--- config.mk ---
export PLATFORM = asap7
export DESIGN_NAME = alu_arbiter
export DESIGN_NICKNAME = d
export VERILOG_FILES = /design/src/rtl/alu_arbiter.sv
export SDC_FILE = /design/constraint.sdc
export NUM_CORES = 1
export LEC_CHECK = 0
export BUFFER_PORTS_ARGS = -buffer_cell BUFx2_ASAP7_75t_R
export CORE_MARGIN = 0.5
export CORE_UTILIZATION = 35
export CORNER = BC
export CTS_CLUSTER_DIAMETER = 20
export DETAILED_ROUTE_END_ITERATION = 12
export MAX_ROUTING_LAYER = M5
export PLACE_DENSITY_LB_ADDON = 0.05
export SLEW_MARGIN = 20
export SYNTH_ARGS = -nofsm -noshare
export SYNTH_HDL_FRONTEND = slang
export SYNTH_SLANG_ARGS = --single-unit
--- constraint.sdc ---
# times in ps, capacitances in fF
create_clock -name clk -period 360 [get_ports clk]
set_input_delay 72 -clock clk [delete_from_list [all_inputs] [get_ports clk]]
set_output_delay 72 -clock clk [all_outputs]
set_load 1 [all_outputs]
--- src/rtl/alu_arbiter.sv ---
// alu_arbiter: two-requester arbiter/sequencer sharing one combinational ALU over valid/ready channels.
// Optional ALU_ARB_OPCHECK_EN: op 000 is answered directly with rsp_err=1 and result 0, skipping EXEC.
module alu_arbiter #(
  parameter int RR_EN_PARAM = 1,
  parameter int CNT_W = 16
) (
  input  logic             clk,
  input  logic             rst_n,
  input  logic             req0_valid,
  output logic             req0_ready,
  input  logic [31:0]      req0_a,
  input  logic [31:0]      req0_b,
  input  logic [2:0]       req0_op,
  input  logic             req1_valid,
  output logic             req1_ready,
  input  logic [31:0]      req1_a,
  input  logic [31:0]      req1_b,
  input  logic [2:0]       req1_op,
  output logic             rsp0_valid,
  input  logic             rsp0_ready,
  output logic             rsp1_valid,
  input  logic             rsp1_ready,
  output logic [31:0]      rsp_result,
  output logic             rsp_err,
  output logic [31:0]      alu_dr1,
  output logic [31:0]      alu_dr2,
  output logic [2:0]       alu_ctrl,
  input  logic [31:0]      alu_result,
  output logic             busy,
  output logic [CNT_W-1:0] ops_done
);
  typedef enum logic [1:0] {IDLE, EXEC, RESP} state_t;
  state_t state, state_nx;
  logic last_grant, gid, win, acc, rsp_done, zero_op;
  // win selects requester 1; on a tie round-robin favours whoever was not granted last
  always_comb begin
    win = req0_valid ? (req1_valid && RR_EN_PARAM != 0 && !last_grant) : 1'b1;
    req0_ready = state == IDLE && req0_valid && !win;
    req1_ready = state == IDLE && req1_valid && win;
    acc = req0_ready || req1_ready;
    rsp0_valid = state == RESP && !gid;
    rsp1_valid = state == RESP && gid;
    rsp_done = gid ? rsp1_valid && rsp1_ready : rsp0_valid && rsp0_ready;
    busy = state != IDLE;
    state_nx = state;
    state_nx = state == IDLE ? (acc ? (zero_op ? RESP : EXEC) : IDLE) :
               state == EXEC ? RESP : (rsp_done ? IDLE : RESP);
  end
`ifdef ALU_ARB_OPCHECK_EN
  assign zero_op = (win ? req1_op : req0_op) == 3'b000;
  always_ff @(posedge clk or negedge rst_n)
    if (!rst_n) rsp_err <= 1'b0;
    else if (state == EXEC) rsp_err <= 1'b0;
    else if (acc && zero_op) rsp_err <= 1'b1;
`else
  assign zero_op = 1'b0;
  assign rsp_err = 1'b0;
`endif
  always_ff @(posedge clk or negedge rst_n)
    if (!rst_n) begin
      state <= IDLE;
      last_grant <= 1'b1;
      gid <= 1'b0;
      alu_dr1 <= '0;
      alu_dr2 <= '0;
      alu_ctrl <= 3'b000;
      rsp_result <= '0;
      ops_done <= '0;
    end else begin
      state <= state_nx;
      if (acc) begin
        alu_dr1 <= win ? req1_a : req0_a;
        alu_dr2 <= win ? req1_b : req0_b;
        alu_ctrl <= win ? req1_op : req0_op;
        gid <= win;
        last_grant <= win;
      end
      if (state == EXEC) rsp_result <= alu_result;
      else if (acc && zero_op) rsp_result <= '0;
      if (rsp_done) ops_done <= ops_done + CNT_W'(1);
    end
endmodule

# After elaboration in Yosys (flattened, before gate mapping)
# Cells that the tools add are included.
[totals] register_bits=119 inputBits=172
[op_classes] n_addsub=1 eq_ne=2 n_mux=10 reduce_logical=15
[op_table] op="2-to-1 mux 32 bit" n=3
[op_table] op="adder 16 x 1 -> 16 bit, second input constant" n=1
[op_table] op="logical AND 1 bit" n=9
[op_table] op="2-to-1 mux 2 bit" n=3
[op_table] op="zero test 1 bit" n=3
[op_table] op="2-to-1 mux 1 bit" n=3
[op_table] op="2-to-1 mux 3 bit" n=1
[op_table] op="== test 2 x 1 -> 1 bit, second input constant" n=1
[op_table] op="== test 2 bit, second input constant" n=1
[op_table] op="zero test 2 bit" n=1
[op_table] op="nonzero test 2 bit" n=1
[op_table] op="logical OR 1 bit" n=1

# Longest topological paths before layout
# Gate-level depths: netlist of run 1.
[depth] word_depth=8 ltp_mapped=7 ltp_nobuf=5

# Worst setup path before layout of run 1
# No wires, ideal clock.
[synth_timing] kind="input to output" start="input port req0_valid" end="output port req0_ready" t_arrival_ps=148.0 required_time_ps=288.0 slack_ps=140.0 stages=5 path_buffers=2 path_cell_list="INVx1 > AOI21x1 > BUFx2 > BUFx3 > AND2x2"
[synth_via] elab_chain_len=3
[synth_rtl] element="start: declaration" line="9" text="input logic req0_valid,"
[synth_rtl] element="2-to-1 mux 1 bit" line="37" text="win = req0_valid ? (req1_valid && RR_EN_PARAM != 0 && !last_grant) : 1'b1;"
[synth_rtl] element="zero test 1 bit" line="38" text="req0_ready = state == IDLE && req0_valid && !win;"
[synth_rtl] element="logical AND 1 bit *" line="38"
[synth_rtl] element="end: declaration" line="10" text="output logic req0_ready,"
# Every way passes the cells marked *; elsewhere a longest branch is shown, timed or not.

# Worst setup path after layout of run 1
[layout_timing] start="register last_grant" end="output port req0_ready"
[layout_via] elab_chain_len=5
[layout_rtl] element="start: declaration" line="34" text="logic last_grant, gid, win, acc, rsp_done, zero_op;"
[layout_rtl] element="start signal: assignment" line="76" text="last_grant <= win;"
[layout_rtl] element="zero test 1 bit" line="37"
[layout_rtl] element="logical AND 1 bit" line="37"
[layout_rtl] element="2-to-1 mux 1 bit" line="37"
[layout_rtl] element="zero test 1 bit" line="38"
[layout_rtl] element="logical AND 1 bit" line="38"
# No other way between the ends.

==> qor.csv, run 1 <==
stage,metric,value,unit
sta,Tightest Pin Transition,163,ps
placed_design,Buffers on Ports,291,
synth,"Top FF cell, synth",DFFASRHQNx1,
synth,register area share after synthesis,50.4,%
power,Logic pwr share,42.5,%
route,routed len/inst,1.73,um
layout,synth-to-layout area growth,37.7,%
sta,Tcrit/Tclk final,77.4,%
route,DRC Markers,0,
layout,post-route core utilization,48.6,%
setup_path,critical path startpoint category,flop,
setup_path,CP bufs+invs,1,
power,sequential share of power,37.1,%
sta,Fin. Hold Viols,0,
setup_path,Reg2Reg Launch Point,state[0],
floorplan,Initial Util,35.3,%
clocking,"Hold-fix buffers, CTS",0,
layout,final std cells w/o fill,1198,
placed_design,post-DP HPWL,1.55,mm
power,Power Dens Cells,23300,mW/mm^2
route,M2 Routed Length,798,um
floorplan,CORE AREA,254,um^2
synth,Synth cell types,27,
sta,worst relative slew slack,49.1,%
synth,Seq cells post-synth,119,
clocking,Root Driver,BUFx4,
synth,"top cells by count, synth","INVx1, DFFASRHQNx1, NAND2x1",
synth,syn avg cell area,0.134,um^2
route,Initial DRT Pass Iterations,4,
route,total number of vias,6938,
run,max_cap viols,0,
clocking,Clock Tree Buf Depth,2,
sta,Worst Skew,3.40,ps
sta,min Tclk post-route,279,ps
global_routing,Overflow after GRT,0,
sta,FMAX,3590,MHz
clocking,Worst-Skew Late Latency,61,ps
synth,Syn. warnings,1,
setup_path,slowest CP cell,AOI21x1,
outcome,status,"complete, no violations",
global_routing,total track usage,11.3,%
placed_design,Cells after DPL,1168,
placed_design,GPL Wtd Cong,0.588,
setup_path,Register-to-Register Path Depth,5,
clocking,# clock sinks,119,
sta,Fin Setup TNS,0,ps
setup_path,Crit Path Category,flop to output port,
synth,Synth top area share,50.4,%
route,M3 WL,903,um
synth,largest cells by area after synthesis,"DFFASRHQNx1, INVx1, AOI21x1, OA211x2, NAND2x1",
layout,register area,45.1,um^2
setup_path,"slowest stage delay, CP",52,ps
layout,multi-input logic area,33.1,um^2
floorplan,die area,289,um^2
power,VDD IR-drop max,0.00709,V
layout,share of cells above drive strength 1,39.3,%
clocking,post-CTS sizing,0,
floorplan,die height,17.0,um
setup_path,Top delay family on crit path,compound AO/OA/AOI/OAI gates,
synth,cells after synthesis,666,
synth,top-count cell post-synth,INVx1,
power,Clk pwr share,20.4,%
route,ANT nets after route,0,
setup_path,Worst R2R End,alu_dr1[29],
hold_path,Hold Path Class,input port to asynchronous set/reset pin,
floorplan,Site Rows,59,
clocking,TritonCTS buffer count,17,
setup_path,CP endpoint kind,output port,
clocking,CTS tree,built,
global_routing,largest net degree at the start of global routing,69,
setup_path,R2R Setup Slk,118,ps
setup_path,crit-path cells,AOI21x1 > AND2x2 > BUFx2,
setup_path,Crit. Startpoint,last_grant,
clocking,Worst-path clk slew,12,ps
sta,max-slew violations,0,
power,Tot Pwr,2.87,mW
power,internal power,1.86,mW
setup_path,Crit path depth,3,
setup_path,Setup crit end,req0_ready,
route,Vias/cell,5.79,
floorplan,total I/O pin count,293,
synth,Yosys top cell by area,DFFASRHQNx1,
synth,post-synthesis async set-or-reset flop share,100,%
floorplan,chip width,17.0,um
route,drt initial violations,167,
sta,RSZ-0062 raised after global routing,no,
synth,Post-Syn Area,89.5,um^2
clocking,Post-CTS Setup Bufs,0,
power,Sw Ratio,35.0,%
clocking,CTS H-tree depth,4,
route,DR WL M4,215,um
global_routing,vias in the first global route,6581,
layout,Fillers,1484,
setup_path,"Req. time, crit path",288,ps
power,Net Sw Power,1.01,mW
route,final wirelength,2.07,mm
setup_path,CP arrival,207,ps
sta,final setup vio count,0,
layout,diode count,0,
global_routing,first-pass GRT wire length,3.15,mm
layout,fin nets,1241,
sta,Hold WS,15.4,ps
power,Lkg Pwr,59.7,nW
setup_path,Critical Path Fanout Max,18,
## worst register-to-register path, stage delays in order (launching register included)
cell,delay [ps]
DFFASRHQNx1,55
AND2x4,24
OAI21x1,11
INVx2,52
OA211x2,73
AOI21x1,10
## power groups by stage
stage | combinational (mW) | sequential (mW) | clock (mW)
final | 1.22 | 1.06 | 0.586
after global routing | 1.29 | 1.08 | 0.611
after CTS | 1.23 | 1.07 | 0.594
after detailed placement | 1.23 | 1.07 | 0
after global placement | 1.23 | 1.08 | 0
after floorplan | 0.837 | 1.05 | 0
## placed cells by master (no fill, tap or decap)
cell	n
AND2x2	4
AND2x4	1
AND3x1	1
AO21x1	35
AOI21x1	68
BUFx10	16
BUFx12	4
BUFx2	292
BUFx3	6
BUFx4	1
BUFx6f	8
BUFx8	2
DFFASRHQNx1	119
INVx1	189
INVx2	1
INVx3	3
INVx4	1
INVx5	1
NAND2x1	69
NAND2x2	1
NOR2x1	37
OA211x2	67
OA21x2	2
OAI21x1	3
OR2x2	3
OR3x1	3
OR3x2	2
OR3x4	1
OR4x1	4
OR5x1	3
TIEHIx1	119
TIELOx1	1
XNOR2x1	5
XNOR2x2	8
## worst min-delay path by stage
stage | from | endpoint | slack, ps | cells past startpoint
after global placement | alu_dr2[14] | alu_dr2[14] | 39 | 1
final | rst_n | rsp_result[3] | 15 | 1
after detailed placement | alu_dr1[0] | alu_dr1[0] | 39 | 1
after global routing | alu_result[8] | rsp_result[8] | 20 | 2
after CTS | alu_result[11] | rsp_result[11] | 21 | 2
after floorplan | alu_ctrl[2] | alu_ctrl[2] | 38 | 1
## layout make-up
| type | instances | area share, % |
|---|---|---|
| Clock inverter | 5 | 0.331 |
| Inverter | 190 | 6.75 |
| Tap cell | 118 | 2.79 |
| Multi-Input combinational cell | 317 | 26.9 |
| Timing Repair Buffer | 304 | 18.5 |
| Sequential cell | 119 | 36.6 |
| Clock buffer | 25 | 3.89 |
| Tie cell | 120 | 4.26 |
## routing by layer
metal,vias to the layer above,track usage [%],part of all wire (%)
M1,2721,-,-
M2,3626,19.9,39
M3,404,15.7,44
M4,187,3.60,10
M5,0,4.07,7.2
M6,0,-,0
M7,-,-,0
## state kept, by name (all words and copies together) (netlist names)
name and count:
alu_dr1 32, alu_dr2 32, rsp_result 32, ops_done 16
alu_ctrl 3, state 2, gid 1, last_grant 1
## metrics by stage
stage / cell area, um^2 / worst slack (ps)
after floorplan: 94.7 / 140
after global placement: 118 / 89.5
after detailed placement: 118 / 86.7
after CTS: 123 / 77.9
after global routing: 123 / 72.0
final: 123 / 81.5
## cells by family (layout without fill, tap and decap cells)
kind of cell	after synthesis	count (layout)	share of synthesized area, %
other	2	120	0.0977
xor gates and xnor gates	13	13	2.41
AOI/OAI and AO/OA	175	175	21.6
buffers and inverters	228	524	12.5
DFF	119	119	50.4
and+or+nand+nor	129	129	13.0
(Power assumes the default switching activity.)
==> run 2, diff against run 1 <==
- ABC_AREA: not set -> 1
- clock period: 360 -> 260 ps (I/O delays scaled with it)
==> qor.csv, run 2 <==
stage,metric,value,unit
outcome,status,"complete, no violations",
setup_path,Crit path depth,5,
setup_path,Top delay family on crit path,buffers and inverters,
floorplan,die area,317,um^2
setup_path,"Req. time, crit path",208,ps
power,Lkg Pwr,62.3,nW
route,final wirelength,2.16,mm
hold_path,Hold Path Class,input port to flop,
clocking,Worst-Skew Late Latency,61,ps
route,M2 Routed Length,874,um
synth,post-synthesis async set-or-reset flop share,100,%
synth,Synth top area share,45.6,%
sta,final setup vio count,0,
setup_path,critical path startpoint category,flop,
setup_path,Crit Path Category,flop to output port,
layout,most frequent cells in the layout,"BUFx2, INVx1, NOR2x1",
route,ANT nets after route,0,
sta,RSZ-0062 raised after global routing,no,
layout,synth-to-layout area growth,33.8,%
route,DR WL M4,189,um
sta,FMAX,4260,MHz
synth,register area share after synthesis,45.6,%
route,Initial DRT Pass Iterations,4,
layout,post-route core utilization,47.2,%
clocking,TritonCTS buffer count,17,
layout,top flop regs,"alu_dr1: 32 flops, alu_dr2: 32 flops, rsp_result: 32 flops",
synth,Post-Syn Area,98.8,um^2
synth,"Top FF cell, synth",DFFASRHQNx1,
setup_path,Register-to-Register Path Depth,7,
floorplan,CORE AREA,280,um^2
global_routing,first-pass GRT wire length,3.47,mm
layout,final std cells w/o fill,1328,
placed_design,Buffers on Ports,291,
synth,syn avg cell area,0.126,um^2
synth,"top cells by count, synth","INVx1, NOR2x1, DFFASRHQNx1",
setup_path,CP endpoint kind,output port,
setup_path,crit-path cells,INVx1 > OAI21x1 > BUFx3 > NOR2x1 > BUFx2,
placed_design,post-DP HPWL,1.68,mm
layout,multi-input logic area,40.8,um^2
sta,max-slew violations,0,
route,routed len/inst,1.63,um
global_routing,largest net degree at the start of global routing,47,
route,DRC Markers,0,
setup_path,"slowest stage delay, CP",39,ps
sta,Worst Skew,4.12,ps
route,M3 WL,943,um
global_routing,total track usage,11.1,%
layout,"commonest non-fill, non-tap cell in the layout",BUFx2,
layout,share of cells above drive strength 1,36.1,%
hold_path,Worst Hold Depth,2,
clocking,Worst-path clk slew,14,ps
layout,Fillers,1642,
floorplan,Initial Util,35.3,%
global_routing,vias in the first global route,7259,
run,max_cap viols,0,
sta,min Tclk post-route,235,ps
placed_design,Cells after DPL,1293,
clocking,CTS H-tree depth,4,
layout,diode count,0,
floorplan,Site Rows,62,
synth,Seq cells post-synth,119,
placed_design,GPL Wtd Cong,0.591,
setup_path,Critical Path Fanout Max,12,
floorplan,chip width,17.8,um
setup_path,CP bufs+invs,3,
sta,Tcrit/Tclk final,90.3,%
clocking,Clock Tree Buf Depth,2,
sta,Tightest Pin Transition,86.2,ps
sta,Hold WS,3.69,ps
synth,cells after synthesis,782,
setup_path,slowest CP cell,DFFASRHQNx1,
route,drt initial violations,80,
layout,fin nets,1363,
global_routing,Overflow after GRT,0,
power,Tot Pwr,4.17,mW
synth,Synth cell types,26,
floorplan,total I/O pin count,293,
route,Vias/cell,5.57,
synth,Syn. warnings,1,
setup_path,CP arrival,183,ps
power,Power Dens Cells,31500,mW/mm^2
clocking,Post-CTS Setup Bufs,0,
sta,Fin. Hold Viols,0,
synth,largest cells by area after synthesis,"DFFASRHQNx1, NOR2x1, AO21x1, INVx1, NAND2x1",
layout,register area,45.1,um^2
route,total number of vias,7401,
sta,worst relative slew slack,73.1,%
clocking,# clock sinks,119,
clocking,Root Driver,BUFx4,
power,VDD IR-drop max,0.00686,V
synth,top-count cell post-synth,INVx1,
floorplan,die height,17.8,um
clocking,CTS tree,built,
synth,Yosys top cell by area,DFFASRHQNx1,
sta,Fin Setup TNS,0,ps
run 2: cell types whose count changed after synthesis, sizes merged, moves of 31 or more:
cell   delta
AOI21    -64
OA21     +31
OA211    -67
AO21    +103
NOR2    +126
run 2: report_power, final:
group	switching, mW	internal, mW	total, mW
sequential	0.270	1.17	1.44
clock	0.327	0.484	0.810
combinational	0.919	1.01	1.93
total	1.52	2.66	4.17
run 2: per-layer routing:
layer	GRT usage, %	up-vias	part of all wire (%)
M1	-	3005	-
M2	19.1	3781	40
M3	15.5	436	44
M4	3.49	179	8.7
M5	4.21	0	7.2
M6	-	0	0
M7	-	-	0
run 2: kinds of logic after synthesis:
family / Yosys count / synth area share (%)
buf+inv: 235 / 13.0
simple gates: 230 / 21.6
compound gates: 183 / 17.5
flops: 119 / 45.6
xor+xnor: 13 / 2.14
other cells: 2 / 0.0885
run 2: cell type report:
type,instances,area share (%)
Timing Repair Buffer,312,17.7
Multi-Input combinational cell,426,30.8
Inverter,195,6.50
Clock inverter,11,0.926
Sequential cell,119,34.1
Tap cell,124,2.73
Tie cell,120,3.97
Clock buffer,21,3.21
run 2: through the flow:
step / setup slack (ps) / area (um^2)
final: 25.1 / 132
after global routing: 18.3 / 132
after CTS: 21.9 / 132
after detailed placement: 42.2 / 127
after global placement: 42.2 / 127
after floorplan: 78.0 / 104
run 2: final timing paths:
kind / startpoint / endpoint / slack [ps]
max: last_grant / req0_ready / 25
min: alu_result[20] / rsp_result[20] / 4
max reg2reg: last_grant / alu_dr2[0] / 58
min reg2reg: rsp_result[17] / rsp_result[17] / 48
max in group asynchronous: rst_n / rsp_result[12] / 183
min in group asynchronous: rst_n / ops_done[9] / 9
run 2: timing repair:
action / in CTS / in global routing
resized for setup: 0 / 0
hold buffers: 1 / 2
endpoints found under the hold margin: 11 / 2
==> run 3, diff against run 2 <==
- CAP_MARGIN: not set -> 25
- REMOVE_ABC_BUFFERS: not set -> 1
==> qor.csv, run 3 (synthesis gave the netlist of run 2 again) <==
stage,metric,value,unit
outcome,status,"complete, no violations",
sta,RSZ-0062 raised after global routing,no,
clocking,Worst-Skew Late Latency,61,ps
setup_path,R2R Setup Slk,56,ps
setup_path,CP endpoint kind,output port,
sta,Worst Skew,3.35,ps
global_routing,first-pass GRT wire length,3.24,mm
hold_path,Hold Path Class,input port to flop,
setup_path,crit-path cells,INVx1 > OAI21x1 > AND3x2 > BUFx2,
setup_path,CP bufs+invs,2,
clocking,Clock Tree Buf Depth,2,
setup_path,Crit Path Category,flop to output port,
setup_path,slowest CP cell,DFFASRHQNx1,
route,M2 Routed Length,842,um
setup_path,Register-to-Register Path Depth,6,
route,final wirelength,2.05,mm
floorplan,die area,317,um^2
setup_path,"slowest stage delay, CP",40,ps
sta,min Tclk post-route,233,ps
sta,Fin. Hold Viols,0,
global_routing,Overflow after GRT,0,
clocking,Worst-path clk slew,13,ps
sta,max-slew violations,0,
clocking,CTS tree,built,
global_routing,largest net degree at the start of global routing,69,
run,max_cap viols,0,
setup_path,Top delay family on crit path,flip-flops,
layout,fin nets,1356,
sta,Tightest Pin Transition,154,ps
sta,worst relative slew slack,52.0,%
setup_path,Worst R2R End,alu_dr2[17],
layout,share of cells above drive strength 1,35.8,%
power,VDD IR-drop max,0.00806,V
clocking,# clock sinks,119,
floorplan,Site Rows,62,
route,total number of vias,7230,
layout,diode count,0,
setup_path,Crit path depth,4,
layout,final std cells w/o fill,1321,
route,routed len/inst,1.55,um
sta,Hold WS,3.02,ps
setup_path,Setup crit end,req1_ready,
setup_path,Reg2Reg Launch Point,last_grant,
sta,FMAX,4290,MHz
layout,synth-to-layout area growth,33.0,%
setup_path,CP arrival,181,ps
route,max layer used,M5,
floorplan,total I/O pin count,293,
setup_path,Crit. Startpoint,last_grant,
sta,Tcrit/Tclk final,89.6,%
hold_path,worst hold start,alu_result[4],
clocking,post-CTS sizing,0,
floorplan,chip width,17.8,um
route,Initial DRT Pass Iterations,4,
route,M3 WL,857,um
clocking,Root Driver,BUFx4,
route,ANT nets after route,0,
clocking,TritonCTS buffer count,17,
power,Lkg Pwr,61.5,nW
placed_design,Cells after DPL,1288,
floorplan,CORE AREA,280,um^2
placed_design,GPL Wtd Cong,0.570,
global_routing,vias in the first global route,6897,
setup_path,"Req. time, crit path",208,ps
layout,top flop regs,"alu_dr1: 32 flops, alu_dr2: 32 flops, rsp_result: 32 flops",
route,DRC Markers,0,
floorplan,die height,17.8,um
route,drt initial violations,125,
global_routing,total track usage,10.4,%
placed_design,Buffers on Ports,291,
route,DR WL M4,198,um
floorplan,Initial Util,35.3,%
setup_path,Critical Path Fanout Max,6,
route,Vias/cell,5.47,
layout,most frequent cells in the layout,"BUFx2, INVx1, NOR2x1",
sta,final setup vio count,0,
placed_design,post-DP HPWL,1.62,mm
clocking,Post-CTS Setup Bufs,0,
setup_path,critical path startpoint category,flop,
power,Power Dens Cells,31500,mW/mm^2
clocking,CTS H-tree depth,4,
layout,"commonest non-fill, non-tap cell in the layout",BUFx2,
[run 3: worst min path at each step]
stage,to,cells after the start
2_1_floorplan,last_grant,0
3_3_place_gp,rsp_result[19],2
3_5_place_dp,rsp_result[14],2
4_1_cts,rsp_result[4],1
5_1_grt,rsp_result[27],2
6_report,rsp_result[4],2
[run 3: metrics by stage]
stage / power [mW] / setup slack (ps) / instance area [um^2] / TNS [ps] / utilization [%]
after global placement: 3.38 / 40.0 / 126 / 0 / 45.0
after detailed placement: 3.38 / 38.6 / 126 / 0 / 45.0
after floorplan: 2.97 / -749 / 99.7 / -51988 / -
final: 4.14 / 27.1 / 131 / 0 / 46.9
after global routing: 4.30 / 18.1 / 131 / 0 / 46.9
after CTS: 4.17 / 23.5 / 131 / 0 / 46.9
[run 3: final cells by class]
class	count	area, um^2
tie	120	5.25
clock inverter	12	1.28
tap	124	3.62
timing repair buffer	305	22.8
fill	1670	149
clock buffer	20	4.01
sequential	119	45.1
multi-input combinational	426	40.8
inverter	195	8.59
[run 3: power by group]
group	total, mW	switching [mW]	internal (mW)
Combinational	1.91	0.907	1.01
Clock	0.786	0.326	0.460
Sequential	1.44	0.273	1.17
[run 3: worst reg2reg max path: stages (launching register included)]
cell and delay, ps:
DFFASRHQNx1 40, INVx1 11, OAI21x1 24, BUFx6f 27
NOR2x1 57, AO21x1 21, AO21x2 19
[run 3: layer usage]
metal,GRT usage (%),vias to the layer above
M2,18.3,3643
M6,-,0
M3,13.4,430
M4,4.00,164
M5,4.23,0
M7,-,-
M1,-,2993
[run 3: timing repair]
item | CTS | global route
hold endpoints to repair | 0 | 3
endpoints found under the setup margin | 0 | 0
hold buffers | 0 | 1
